<file path="src/rtl/chip8_pkg.sv">
// -----------------------------------------------------------------------------
// chip8_pkg
// Shared definitions for the BCD-to-binary converter:
//   - state_t          : converter FSM state encoding (IDLE, SHIFT, DONE)
//   - BCD_DIGIT_W      : width of one packed BCD digit
//   - BCD_ADJ_THRESH   : nibble value at or above which the un-adjust applies
//   - BCD_ADJ_SUB      : amount subtracted from an adjusted nibble
//   - BCD_MAX_DIGIT    : largest legal decimal digit
//   - req_bin_w()      : binary width needed to hold 10^digits - 1
// -----------------------------------------------------------------------------
package chip8_pkg;

    typedef enum logic [1:0] {
        IDLE  = 2'd0,
        SHIFT = 2'd1,
        DONE  = 2'd2
    } state_t;

    localparam int                     BCD_DIGIT_W    = 4;
    localparam logic [BCD_DIGIT_W-1:0] BCD_ADJ_THRESH = 4'd8;
    localparam logic [BCD_DIGIT_W-1:0] BCD_ADJ_SUB    = 4'd3;
    localparam logic [BCD_DIGIT_W-1:0] BCD_MAX_DIGIT  = 4'd9;

    // Smallest w with 2^w >= 10^digits, i.e. ceil(log2(10^digits)).
    // Valid for digits up to 18 (10^18 still fits a signed 64-bit value).
    function automatic int req_bin_w(input int digits);
        longint p;
        int     w;
        p = 1;
        for (int i = 0; i < digits; i++) begin
            p = p * 10;
        end
        w = 0;
        while ((64'sd1 <<< w) < p) begin
            w++;
        end
        return w;
    endfunction

endpackage

</file>
<file path="src/rtl/bin_from_bcd_if.sv">
// -----------------------------------------------------------------------------
// bin_from_bcd_if
// Start/busy/done handshake between the CPU datapath and the BCD-to-binary
// converter.
//   start : request a conversion (master -> slave)
//   bcd   : packed BCD digits, digit 0 in [3:0] (master -> slave)
//   busy  : conversion in progress (slave -> master)
//   done  : one-cycle pulse when bin/err update (slave -> master)
//   bin   : binary result, held until the next done (slave -> master)
//   err   : invalid-digit flag, qualified by done (slave -> master)
// Modports: master = CPU side, slave = converter side.
// -----------------------------------------------------------------------------
interface bin_from_bcd_if
    import chip8_pkg::*;
#(
    parameter int DIGITS = 3,
    parameter int BIN_W  = 10
);

    logic                          start;
    logic [BCD_DIGIT_W*DIGITS-1:0] bcd;
    logic                          busy;
    logic                          done;
    logic [BIN_W-1:0]              bin;
    logic                          err;

    modport master (
        output start, bcd,
        input  busy, done, bin, err
    );

    modport slave (
        input  start, bcd,
        output busy, done, bin, err
    );

endinterface

</file>
<file path="src/rtl/bcd_digit_unadj.sv">
// -----------------------------------------------------------------------------
// bcd_digit_unadj
// Combinational per-nibble correction for reverse double-dabble: after the
// right shift, a nibble that is >= 8 received a bit worth 8 that should be
// worth 5 in decimal, so 3 is subtracted from it.
//   digit : nibble after the shift
//   adj   : corrected nibble
// -----------------------------------------------------------------------------
module bcd_digit_unadj
    import chip8_pkg::*;
(
    input  logic [BCD_DIGIT_W-1:0] digit,
    output logic [BCD_DIGIT_W-1:0] adj
);

    always_comb begin
        if (digit >= BCD_ADJ_THRESH) begin
            adj = digit - BCD_ADJ_SUB;
        end else begin
            adj = digit;
        end
    end

endmodule

</file>
<file path="src/rtl/bin_from_bcd.sv">
// -----------------------------------------------------------------------------
// bin_from_bcd
// Sequential BCD-to-binary converter using reverse double-dabble. The scratch
// register holds {bcd digits, binary field}; each SHIFT cycle shifts it right
// by one and un-adjusts every digit nibble. After BIN_W shifts the binary
// field holds the result.
//
// Ports:
//   clk : system clock, rising edge
//   rst : synchronous reset, active-high
//   bus : bin_from_bcd_if.slave (start, bcd, busy, done, bin, err)
//
// Optional build macro BIN_FROM_BCD_CHECK_EN: digits > 9 are detected on the
// accepted start; such a request skips the shifting and completes with
// err=1, bin=0. Without the macro err is tied low and invalid digits go
// through the normal sequence.
// -----------------------------------------------------------------------------
module bin_from_bcd
    import chip8_pkg::*;
#(
    parameter int DIGITS = 3,
    parameter int BIN_W  = 10
)
(
    input  logic           clk,
    input  logic           rst,
    bin_from_bcd_if.slave  bus
);

    localparam int               DIG_FIELD_W = BCD_DIGIT_W * DIGITS;
    localparam int               SCR_W       = DIG_FIELD_W + BIN_W;
    localparam int               CNT_W       = $clog2(BIN_W + 1);
    localparam logic [CNT_W-1:0] LAST_ITER   = CNT_W'(BIN_W - 1);

    generate
        if (BIN_W != req_bin_w(DIGITS)) begin : g_bad_bin_w
            $error("bin_from_bcd: BIN_W must equal ceil(log2(10**DIGITS))");
        end
    endgenerate

    state_t                 state;
    state_t                 state_next;
    logic [SCR_W-1:0]       scratch;
    logic [SCR_W-1:0]       shifted;
    logic [DIG_FIELD_W-1:0] digits_adj;
    logic [CNT_W-1:0]       count;
    logic                   done_q;
    logic [BIN_W-1:0]       bin_q;

    // Right shift with zero fill; the digit nibbles of the shifted value are
    // then corrected independently.
    assign shifted = {1'b0, scratch[SCR_W-1:1]};

    generate
        for (genvar i = 0; i < DIGITS; i++) begin : g_unadj
            bcd_digit_unadj u_unadj (
                .digit (shifted[BIN_W + i*BCD_DIGIT_W +: BCD_DIGIT_W]),
                .adj   (digits_adj[i*BCD_DIGIT_W +: BCD_DIGIT_W])
            );
        end
    endgenerate

`ifdef BIN_FROM_BCD_CHECK_EN
    logic start_bad;
    logic inv_q;
    logic err_q;

    always_comb begin
        start_bad = 1'b0;
        for (int i = 0; i < DIGITS; i++) begin
            if (bus.bcd[i*BCD_DIGIT_W +: BCD_DIGIT_W] > BCD_MAX_DIGIT) begin
                start_bad = 1'b1;
            end
        end
    end
`endif

    // Next-state logic.
    // NOTE: every combinational output gets a default first, so no path
    // through the case leaves it unassigned and no latch is inferred.
    always_comb begin
        state_next = state;
        case (state)
            IDLE: begin
                if (bus.start) begin
                    state_next = SHIFT;
                end
            end
            SHIFT: begin
                if (count == LAST_ITER) begin
                    state_next = DONE;
                end
`ifdef BIN_FROM_BCD_CHECK_EN
                // Invalid input completes after a single SHIFT cycle.
                if (inv_q) begin
                    state_next = DONE;
                end
`endif
            end
            DONE:    state_next = IDLE;
            default: state_next = IDLE;
        endcase
    end

    // State, datapath and result registers.
    // NOTE: sequential state uses non-blocking assignments so every register
    // samples pre-edge values regardless of statement order.
    always_ff @(posedge clk) begin
        if (rst) begin
            state   <= IDLE;
            count   <= '0;
            scratch <= '0;
            done_q  <= 1'b0;
            bin_q   <= '0;
`ifdef BIN_FROM_BCD_CHECK_EN
            inv_q   <= 1'b0;
            err_q   <= 1'b0;
`endif
        end else begin
            state  <= state_next;
            // done is raised on the edge that leaves DONE, together with bin.
            done_q <= (state == DONE);
            case (state)
                IDLE: begin
                    if (bus.start) begin
                        scratch <= {bus.bcd, {BIN_W{1'b0}}};
                        count   <= '0;
`ifdef BIN_FROM_BCD_CHECK_EN
                        inv_q   <= start_bad;
`endif
                    end
                end
                SHIFT: begin
                    scratch <= {digits_adj, shifted[BIN_W-1:0]};
                    count   <= count + 1'b1;
                end
                DONE: begin
`ifdef BIN_FROM_BCD_CHECK_EN
                    bin_q <= inv_q ? '0 : scratch[BIN_W-1:0];
                    err_q <= inv_q;
`else
                    bin_q <= scratch[BIN_W-1:0];
`endif
                end
                default: ;
            endcase
        end
    end

    assign bus.busy = (state == SHIFT);
    assign bus.done = done_q;
    assign bus.bin  = bin_q;
`ifdef BIN_FROM_BCD_CHECK_EN
    assign bus.err  = err_q;
`else
    assign bus.err  = 1'b0;
`endif

endmodule

</file>
<file path="src/flat_wrapper.sv">
// flat-port wrapper written by rule: the top's interface ports become plain ports
module bin_from_bcd_flat import chip8_pkg::*;
#(
    parameter int DIGITS = 3,
    parameter int BIN_W  = 10
)
  (clk, rst, bus_start, bus_bcd, bus_busy, bus_done, bus_bin, bus_err);
  bin_from_bcd_if #(.DIGITS(DIGITS), .BIN_W(BIN_W)) bus_i ();
  input  logic clk;
  input  logic rst;
  input wire logic [$bits(bus_i.start)-1:0] bus_start;
  input wire logic [$bits(bus_i.bcd)-1:0] bus_bcd;
  output wire logic [$bits(bus_i.busy)-1:0] bus_busy;
  output wire logic [$bits(bus_i.done)-1:0] bus_done;
  output wire logic [$bits(bus_i.bin)-1:0] bus_bin;
  output wire logic [$bits(bus_i.err)-1:0] bus_err;
  assign bus_i.start = bus_start;
  assign bus_i.bcd = bus_bcd;
  assign bus_busy = bus_i.busy;
  assign bus_done = bus_i.done;
  assign bus_bin = bus_i.bin;
  assign bus_err = bus_i.err;
  bin_from_bcd #(.DIGITS(DIGITS), .BIN_W(BIN_W)) u_core (.clk(clk), .rst(rst), .bus(bus_i));
endmodule
</file>
<file path="config.mk">
export PLATFORM = ihp-sg13g2
export DESIGN_NAME = bin_from_bcd_flat
export DESIGN_NICKNAME = d
export VERILOG_FILES = /design/src/rtl/chip8_pkg.sv /design/src/rtl/bin_from_bcd_if.sv /design/src/rtl/bcd_digit_unadj.sv /design/src/rtl/bin_from_bcd.sv /design/src/flat_wrapper.sv
export SDC_FILE = /design/constraint.sdc
export NUM_CORES = 1
export LEC_CHECK = 0
export ABC_AREA = 1
export BUFFER_PORTS_ARGS = -buffer_cell sg13g2_buf_2
export CORE_ASPECT_RATIO = 0.8
export CORE_MARGIN = 20
export CORE_UTILIZATION = 51
export CTS_CLUSTER_DIAMETER = 60
export DETAILED_ROUTE_END_ITERATION = 6
export PLACE_DENSITY = 0.8
export SLEW_MARGIN = 40
export SYNTH_ARGS = -nofsm -noshare
export SYNTH_HDL_FRONTEND = slang
export SYNTH_SLANG_ARGS = --single-unit
</file>
<file path="constraint.sdc">
create_clock -name clk -period 0.8 [get_ports clk]
set_input_delay 0.04 -clock clk [delete_from_list [all_inputs] [get_ports clk]]
set_output_delay 0.04 -clock clk [all_outputs]
set_load 0.1 [all_outputs]
</file>
# Word-level counts from Yosys, hierarchy flattened
# Index checks and enable logic that the tools add are counted.
[totals]
regBits = 39
input_bits = 15
out_inout_bits = 13
word_cells = 31
[classes]
n_addsub = 4
magnitude_cmp = 3
n_eq_ne = 5
muxes = 10
reduce_logical = 4
[op_table]
columns = ["cell", "count"]
rows = [
  ["$pmux 22 s2", 1],
  ["$mux 22", 1],
  ["$mux 4", 4],
  ["$ge 4x4->1 const B", 2],
  ["$pmux 4 s2", 1],
  ["$sub 4x2->4 const B", 2],
  ["$add 4x1->4 const B", 1],
  ["$eq 4x4->1 const B", 1],
  ["$ge 3x4->1 const B", 1],
  ["$mux 2", 2],
  ["$pmux 2 s2", 1],
  ["$reduce_and 2->1", 2],
  ["$sub 3x2->4 const B", 1],
  ["$eq 2x1->1 const B", 1],
  ["$eq 2x2->1 const B", 1],
  ["$logic_not 2->1", 1],
  ["$ne 2x1->1 const B", 1],
  ["$ne 2x2->1 const B", 1],
  ["$reduce_bool 2->1", 1],
]

# Logic depth before layout (Yosys ltp)
# Gate-level depths: netlist of run 1.
[logic_depth]
word_depth = 3
ltp_mapped = 6
depth_no_buf = 6

# By module
# A second synthesis of run 1 with hierarchy kept.
[unflattened]
hier_cells = 245
area_unflattened_um2 = 3681.0
[by_module_without_submodules]
columns = ["mod", "n_inst", "cells_per_inst", "area_each_um2", "seq_area_each_um2"]
rows = [
  ["bin_from_bcd", 1, 212, 3365.3, 1910.6],
  ["bcd_digit_unadj", 3, 11, 105.2, 0.0],
]

# Worst setup path after synthesis of run 1
# Ideal clock, no wire load.
[synth_path]
kind = "reg-to-reg"
start = "register u_core.state[0]"
end = "register u_core.state[0]"
setup_ns = 0.129
t_arrival_ns = 0.773
required_time_ns = 0.671
path_slack_ns = -0.102
path_stages_with_launch = 6
n_path_buf = 1
period_less_slack_ns = 0.902
path_cell_list = "dfrbpq_1 -> inv_4 -> nor2_2 -> buf_8 -> nand3_1 -> o21ai_1"
[synth_between]
elab_chain_len = 3
word_cells_on_any_way = 6
classes_between = "3 x eq/ne; 1 x mux; 2 x reduce/logical"
[synth_rtl]
columns = ["item", "line", "source"]
rows = [
  ["from (decl)", "bin_from_bcd.sv:41", "state_t state;"],
  ["from (signal assigned)", "bin_from_bcd.sv:120", "state <= state_next;"],
  ["$eq 2x1->1 (*)", "--", ""],
  ["net bus_busy", "flat_wrapper.sv:13", "output wire logic [$bits(bus_i.busy)-1:0] bus_busy;"],
  ["$ne 2x1->1 (no line)", "--", ""],
  ["$reduce_and 2->1 (no line)", "--", ""],
]
# The timed path passes the listed nets; every way through them passes the cells marked *.
# A chain may end at the register's enable or synchronous reset.

# Worst setup path after layout of run 1
[layout_path]
start = "register u_core.state[0]"
end = "register u_core.bin_q[4], in the netlist u_core.bus.bin[4]"
[layout_between]
elab_chain_len = 1
[layout_rtl]
columns = ["item", "line", "source"]
rows = [
  ["$eq 2x2->1", "bin_from_bcd.sv:123", "case (state)"],
  ["to (signal assigned)", "bin_from_bcd.sv:142", "bin_q <= scratch[BIN_W-1:0];"],
  ["to (decl)", "bin_from_bcd.sv:48", "logic [BIN_W-1:0] bin_q;"],
]
# No other way between the ends.

==> results of run 1 <==
## registers in the layout (all words and copies together), names as in the netlist
| signal | count |
|---|---|
| u_core.bus.bin | 10 |
| u_core.scratch | 22 |
| u_core.bus.done | 1 |
| u_core.state | 2 |
| u_core.count | 4 |
## cells by family (layout without fill, tap and decap cells)
group,count (synthesis),count (layout),share of synthesized area
AOI/OAI and AO/OA,73,73,0.205
buffers and inverters,39,114,0.0942
DFF,39,39,0.567
other,2,40,0.00431
and+or+nand+nor,52,52,0.129
## worst reg2reg max path, stage delays in order (launching register included)
cell	delay, ns
dfrbpq_2	0.20
buf_1	0.08
buf_8	0.08
nor2_2	0.11
buf_2	0.12
buf_1	0.08
a21oi_1	0.07
## cells in the mapped netlist
library cell  instances  area (sq um)
dfrbpq_1             39          1910
a21oi_1              29           263
o21ai_1              29           263
inv_1                24           131
nor2_1               16           116
nand2_1              15           109
a22oi_1              14           152
nand3_1               6          54.4
nor3_1                6          54.4
buf_1                 5          36.3
buf_8                 4          94.3
nor2b_1               4          36.3
buf_2                 3          27.2
inv_4                 2          21.8
a21oi_2               1          14.5
inv_2                 1          7.26
nand2b_2              1          14.5
nand3b_1              1          12.7
nand4_1               1          10.9
nor2_2                1          10.9
nor3_2                1          16.3
tiehi                 1          7.26
tielo                 1          7.26
## layer usage
metal | GRT usage | up-vias | part of all wire
Metal1 | - | 909 | -
Metal2 | 0.159 | 719 | 0.57
Metal3 | 0.0925 | 36 | 0.40
Metal4 | 0 | 2 | 0.025
Metal5 | 0 | - | 0.0057
## report_power, final
group / switching [mW] / internal, mW
sequential: 0.0474 / 2.73
clock: 0.438 / 0.500
combinational: 0.295 / 0.297
## timing repair
item,in CTS,in global routing
setup buffers,7,4
gates resized for setup,14,23
setup endpoints to repair,32,39
endpoints found under the hold margin,1,0
pin swaps,7,10
hold buffers,1,0
## stage by stage
step / hold WS [ns] / util / instance area [sq um] / instances / power, mW
final: 0.0242 / 0.757 / 4670 / 318 / 4.31
after global routing: 0.0211 / 0.757 / 4670 / 318 / 4.48
after CTS: 0.0104 / 0.730 / 4510 / 314 / 4.27
after detailed placement: 0.192 / 0.666 / 4110 / 290 / 3.24
after global placement: 0.184 / 0.666 / 4110 / 290 / 3.23
after floorplan: 0.176 / - / 3660 / 243 / 3.08
## area by class of cell
| type | count | area share |
|---|---|---|
| clock buffers | 15 | 0.0373 |
| clock inverters | 1 | 0.00116 |
| inverters | 27 | 0.0373 |
| multi-input cells | 125 | 0.256 |
| flip-flops and latches | 39 | 0.410 |
| tie cells | 40 | 0.0621 |
| repair buffers | 71 | 0.196 |
## final timing paths
check | end | slack (ns) | cells after the start
setup reg to reg | u_core.bus.bin[4] | -0.06 | 6
setup / recovery | u_core.bus.bin[4] | -0.06 | 6
hold / removal | u_core.scratch[13] | 0.02 | 3
hold reg to reg | u_core.count[3] | 0.30 | 1
==> flow_summary.ini, run 1 <==
[detailed_routing]
wl_metal2_mm = 3.61
drcViolationCount = 0
dr.pass1.iters = 4
drt_iter0_drc = 73
wirelength_mm = 6.36
detail_route.wl_per_cell_microns = 20.0
metal4RoutedLength_microns = 158
dr_wl_metal3_mm = 2.55
ant_nets = 0
viasPerCell = 5.24
vias = 1666

[timing]
max_freq_ghz = 1.17
fin_crit_ns = 0.856
fin_worst_skew_ns = 0.00329
final_max_slew_viol_count = 0
tightest_slew_ns = 0.220
fin_tns_setup_ns = -0.780
hold_viol = 0
fin_ws_ns = -0.0557
fin_crit_sh = 1.07
grt_setup_unrepaired = true
max_slew_margin = 0.912
setup_violations = 31
drv_fanout = 0

[cts]
cts_sinks = 39
clk_pin_slew_ns = 0.04
max-clock-path-buffers = 2
htree_levels = 3
ctsRootBufferMaster = buf_4
clock_latency_ns = 0.22
cts_tree = built
cts_buffers = 9

[grt]
grt_pass1_wl_mm = 9.91
grt_max_degree = 9
grt_pass1_vias = 1667
overflow = 0
grt_use_total = 0.0605
antenna_found_initial = 0

[power]
p_leak_nw = 129
pwr_density_cell_nw_per_um2 = 922
vdd_ir_drop_max_mv = 8.28

[die]
dieArea_sq_um = 14800
start_util = 0.546
n_tap_cell = 0
row_count = 18
fp.coreArea_sq_um = 6170
dieHeight_microns = 113
io_pins = 28
die_w_microns = 131

[synthesis]
synth_seq_cells = 39
netlist_instances = 205
seq_area_frac_synth = 0.567
synthesis.area_sq_um = 3370
netlist-cell-type-count = 23
ys_warn_count = 1
syn_area_per_cell_sq_um = 16.4

[final_layout]
finalNetCount = 328
layout_common_cells = tiehi, dfrbpq_1, buf_2
drive_above_1_share = 0.255
area.growth.synth_to_final_pct = 38.6
layout_commonest_cell = tiehi
multiInputGateArea_sq_um = 1200
nFillCells = 262
diodes = 0
ff_latch_area_sq_um = 1920

[placement]
hpwl_mm = 4.62
preCtsSetupSlack_ns = -0.0477
place_congestion = 0.473
numPortBuffers = 26

[critical_path]
critical_path_peak_fanout = 5
cp_top_family = buffers and inverters
start_kind = flip-flop
max_stage_delay_ns = 0.20
arrival_ns = 0.96
crit_type = reg2reg
cp_cell_sequence = buf_1 > buf_8 > nor2_2 > buf_2 > buf_1 > a21oi_1
cp-startpoint = u_core.state[0]
cp_num_buf_inv = 4
worstReg2RegStart = u_core.state[0]
worstSetupEndpointType = flip-flop
required_ns = 0.90
critical_path.most_common_cell = buf_1
slowest_stage = dfrbpq_2

[outcome]
violations = setup timing
outcome = finished, violations left

[min_path]
hold_class = in2reg
hold_path_startpoint = bus_bcd[3]

[job]
maxCapViolCount = 0
Power figures use the tool's default switching activity.
==> inputs of run 2 (changes only) <==
--- a/config.mk
+++ b/config.mk
@@ -12,6 +12,7 @@
 export CORE_UTILIZATION = 51
 export CTS_CLUSTER_DIAMETER = 60
 export DETAILED_ROUTE_END_ITERATION = 6
+export GPL_TIMING_DRIVEN = 0
 export PLACE_DENSITY = 0.8
 export SLEW_MARGIN = 40
 export SYNTH_ARGS = -nofsm -noshare
==> flow_summary.ini, run 2 (synthesis results as in run 1) <==
[outcome]
outcome = finished, violations left
violations = setup timing

[detailed_routing]
drcViolationCount = 0
detail_route.wl_per_cell_microns = 26.8
vias = 1861
dr.pass1.iters = 4
viasPerCell = 5.82
wirelength_mm = 8.57
ant_nets = 0
drt_iter0_drc = 180

[power]
p_leak_nw = 127
p_sw_frac = 0.196
vdd_ir_drop_max_mv = 9.39
p_total_mw = 4.52
comb_power_share = 0.166
pwr-share-clk = 0.218
netSwitchingPower_mw = 0.888
pwr-share-seq = 0.616
pwr_density_cell_nw_per_um2 = 918
p_int_mw = 3.63

[critical_path]
required_ns = 0.90
worstSetupEndpointType = flip-flop
slowest_stage = dfrbpq_2
r2r_setup_slack_ns = -0.15
critical_path_peak_fanout = 8
cp_cell_sequence = inv_4 > nor2_2 > buf_8 > buf_16 > buf_16 > o21ai_1 > o21ai_1 > a21oi_1
crit_type = reg2reg
max_stage_delay_ns = 0.21
arrival_ns = 1.05
start_kind = flip-flop

[final_layout]
nFillCells = 215
layout_common_cells = tiehi, dfrbpq_1, buf_2
design_area_sq_um = 4930
multiInputGateArea_sq_um = 1210
diodes = 0
final_cells = 320
layout_commonest_cell = tiehi
largest_reg_flops = 22
area.growth.synth_to_final_pct = 46.1
finalNetCount = 330
max_flop_register = u_core.scratch
final_core_util = 0.798
ff_latch_area_sq_um = 1910
drive_above_1_share = 0.281

[placement]
hpwl_mm = 4.70
postPlaceCellArea_sq_um = 3970
dpl.cell_count = 280
place_congestion = 0.476
numPortBuffers = 25
preCtsSetupSlack_ns = -0.538

[timing]
setup_violations = 35
final_max_slew_viol_count = 0
max_freq_ghz = 1.06
fin_crit_ns = 0.948
fin_crit_sh = 1.18
fin_worst_skew_ns = 0.0121
drv_fanout = 0
fin_ws_ns = -0.148
tightest_slew_ns = 0.218
hold_viol = 0
grt_setup_unrepaired = true
max_slew_margin = 0.913

[grt]
antenna_found_initial = 0
overflow = 0
grt_max_degree = 9
grt_use_total = 0.0739
grt_pass1_vias = 1778
grt_pass1_wl_mm = 11.7

[die]
dieHeight_microns = 113
die_w_microns = 131
io_pins = 28
fp.coreArea_sq_um = 6170
dieArea_sq_um = 14800
n_tap_cell = 0
start_util = 0.546
row_count = 18

[cts]
max-clock-path-buffers = 2
cts_tree = built
htree_levels = 3
ctsRootBufferMaster = buf_4
cts_sinks = 39
clk_pin_slew_ns = 0.04
cts_buffers = 9
clock_latency_ns = 0.24

[min_path]
hold_class = in2reg

[job]
maxCapViolCount = 0
-- run 2: worst max-delay path, delay by kind of cell, from the launching register on --
kind,cells,cell delay [ns]
compound gates,3,0.24
buf+inv,4,0.29
flops,1,0.21
simple gates,1,0.07
-- run 2: power groups by stage --
stage          logic, mW  clock network (mW)  registers [mW]
2_1_floorplan      0.277                   0            2.80
3_3_place_gp       0.353                   0            2.81
3_5_place_dp       0.380                   0            2.81
4_1_cts            0.618               0.981            2.78
5_1_grt            0.792                1.06            2.79
6_report           0.751               0.984            2.79
-- run 2: worst paths after layout --
kind / start / end / cells after the start
setup / recovery: u_core.state[0] / u_core.scratch[10] / 8
hold / removal: bus_bcd[4] / u_core.scratch[14] / 3
setup reg to reg: u_core.state[0] / u_core.scratch[10] / 8
hold reg to reg: u_core.count[2] / u_core.count[2] / 2
-- run 2: timing repair --
item	4_1_cts	5_1_grt
setup endpoints to repair	37	36
setup buffers	15	8
pin swaps	12	8
endpoints found under the hold margin	2	1
hold buffers	1	1
resized for setup	52	19
-- run 2: through the flow --
stage	hold WS [ns]	setup TNS, ns
3_5_place_dp	0.224	-11.18
4_1_cts	0.00345	-1.40
2_1_floorplan	0.176	-0.726
6_report	0.0227	-2.56
3_3_place_gp	0.248	-3.92
5_1_grt	0.00964	-3.69
-- run 2: cell type report --
class	instances	share of cell area
plain buffers	12	0.0486
clock buffers	15	0.0354
clock inverters	1	0.00110
inverters	27	0.0335
multi-input cells	125	0.245
flip-flops and latches	39	0.389
tie cells	40	0.0589
repair buffers	61	0.189
-- run 2: per-layer routing --
layer | routed length, microns | global-route usage
Metal2 | 4330 | 0.208
Metal3 | 3340 | 0.100
Metal4 | 898 | 0.00460
Metal5 | 0 | 0
==> inputs of run 3 (changes only) <==
--- a/config.mk
+++ b/config.mk
@@ -5,7 +5,6 @@
 export SDC_FILE = /design/constraint.sdc
 export NUM_CORES = 1
 export LEC_CHECK = 0
-export ABC_AREA = 1
 export BUFFER_PORTS_ARGS = -buffer_cell sg13g2_buf_2
 export CORE_ASPECT_RATIO = 0.8
 export CORE_MARGIN = 20
==> flow_summary.ini, run 3 <==
[final_layout]
max_flop_register = u_core.scratch
area.growth.synth_to_final_pct = 37.1
final_core_util = 0.764
finalNetCount = 331
diodes = 0
largest_reg_flops = 22
layout_common_cells = tiehi, dfrbpq_1, buf_2
drive_above_1_share = 0.283
layout_commonest_cell = tiehi

[die]
row_count = 18
start_util = 0.557
die_w_microns = 133
n_tap_cell = 0
dieArea_sq_um = 15100
fp.coreArea_sq_um = 6270
io_pins = 28
dieHeight_microns = 114

[timing]
hold_viol = 0
drv_fanout = 0
fin_crit_sh = 1.20
holdWs_ns = 0.0560
fin_ws_ns = -0.156
fin_tns_setup_ns = -4.46
max_slew_margin = 0.912
fin_crit_ns = 0.956
final_max_slew_viol_count = 0
tightest_slew_ns = 0.221
grt_setup_unrepaired = true
fin_worst_skew_ns = 0.0109
max_freq_ghz = 1.05
setup_violations = 40

[detailed_routing]
drt_iter0_drc = 169
viasPerCell = 5.74
drcViolationCount = 0
wl_metal2_mm = 3.95
dr.pass1.iters = 4
ant_nets = 0
wirelength_mm = 7.75
dr_wl_metal3_mm = 3.20
detail_route.wl_per_cell_microns = 24.6
vias = 1808
metal4RoutedLength_microns = 595

[synthesis]
synth_seq_cells = 39
synth.top_cell.area_share = 0.547
syn_area_per_cell_sq_um = 17.0
synthTopCellsByArea = dfrbpq_1, nand2_1, a21o_1
synth-simple-area-share = 0.224
synth_compound_area_frac = 0.143
synth_xor_area_frac = 0.0125
synth.cells.most_frequent = dfrbpq_1, nand2_1, nor2_1
ys_warn_count = 1
seq_area_frac_synth = 0.547
synth.largest_area_cell = dfrbpq_1
netlist-cell-type-count = 31
synthMuxAreaShare = 0.0260
synth_comb_area_leader = simple AND/OR/NAND/NOR gates
synth_ff_type = dfrbpq_1
synth.most_common_cell = dfrbpq_1
netlist_instances = 206
synthesis.area_sq_um = 3490

[critical_path]
arrival_ns = 1.06
cp-startpoint = u_core.state[1]
crit_type = reg2reg
r2r_end = u_core.scratch[0]
required_ns = 0.91
worstSetupEndpointType = flip-flop
critPathCapture = u_core.scratch[0]
start_kind = flip-flop
r2r_cells = 6
worstReg2RegStart = u_core.state[1]
critical_path_peak_fanout = 4
r2r_setup_slack_ns = -0.16

[grt]
grt_pass1_vias = 1750
overflow = 0
grt_use_total = 0.0709
grt_pass1_wl_mm = 11.5
grt_max_degree = 9
antenna_found_initial = 0

[cts]
clock_latency_ns = 0.23
cts_tree = built
cts_buffers = 9
htree_levels = 3
cts_sinks = 39
clk_pin_slew_ns = 0.04
max-clock-path-buffers = 2
ctsRootBufferMaster = buf_4

[placement]
place_congestion = 0.474
hpwl_mm = 4.81
numPortBuffers = 25

[outcome]
outcome = finished, violations left
violations = setup timing

[power]
p_leak_nw = 127
vdd_ir_drop_max_mv = 10.8
p_total_mw = 4.08
pwr_density_cell_nw_per_um2 = 852

[min_path]
hold_class = in2reg

[job]
maxCapViolCount = 0
-- run 3: cell count changes after synthesis, sizes merged, moves of 10 or more --
cell / change
o21ai: -23
and2: +10
inv: -18
a21o: +14
nand2: +13
a21oi: -13
-- run 3: how the worst min path moves through the flow --
stage	endpoint	start	cells after the start	slack, ns
after global routing	u_core.scratch[13]	bus_bcd[3]	3	0.02
after CTS	u_core.scratch[17]	bus_bcd[7]	3	0.03
after floorplan	u_core.scratch[13]	bus_bcd[3]	2	0.18
final	u_core.scratch[13]	bus_bcd[3]	3	0.06
after global placement	u_core.scratch[13]	bus_bcd[3]	3	0.25
after detailed placement	u_core.scratch[13]	bus_bcd[3]	3	0.26
-- run 3: metrics by stage --
stage | setup WS [ns] | cells | area [sq um]
CTS | -0.197 | 309 | 4680
global route | -0.213 | 315 | 4790
finish | -0.156 | 315 | 4790
floorplan | -0.113 | 244 | 3780
global placement | -0.171 | 269 | 4010
detailed placement | -0.550 | 280 | 4090
-- run 3: repair_timing --
item / in CTS / in global routing
gates resized for setup: 53 / 18
pin swaps: 13 / 7
setup buffers: 21 / 8
hold buffers: 0 / 0
endpoints found under the setup margin: 40 / 40
-- run 3: kinds of logic after synthesis --
family	count (synthesis)
AO/OA/AOI/OAI	46
multiplexers	5
other	2
flip-flops	39
AND/OR/NAND/NOR	92
buffers and inverters	19
XOR/XNOR	3
-- run 3: worst max-delay path, cell delays in order (launching register included) --
cell and delay (ns):
dfrbpq_2 0.20, nand2b_2 0.15, buf_8 0.11, nor2_2 0.07, buf_2 0.11, and2_1 0.11
a21o_1 0.08
-- run 3: per-layer routing --
metal	global-route usage	vias to the layer above	part of all wire
Metal1	-	907	-
Metal3	0.100	97	0.41
Metal4	0.00747	0	0.077
Metal5	0	-	0
Metal2	0.191	804	0.51
-- run 3: area by class of cell --
class / count / area, sq um
Fill cell: 257 / 1480
Sequential cell: 39 / 1910
Timing Repair Buffer: 64 / 793
Multi-Input combinational cell: 146 / 1510
Inverter: 9 / 76.2
Tie cell: 40 / 290
Clock inverter: 1 / 5.44
Clock buffer: 9 / 131
Buffer: 7 / 72.6
-- run 3: power breakdown --
part           total [mW]  switching [mW]  internal (mW)
Clock               0.850           0.434          0.416
Combinational       0.471           0.243          0.228
Sequential           2.76          0.0457           2.71
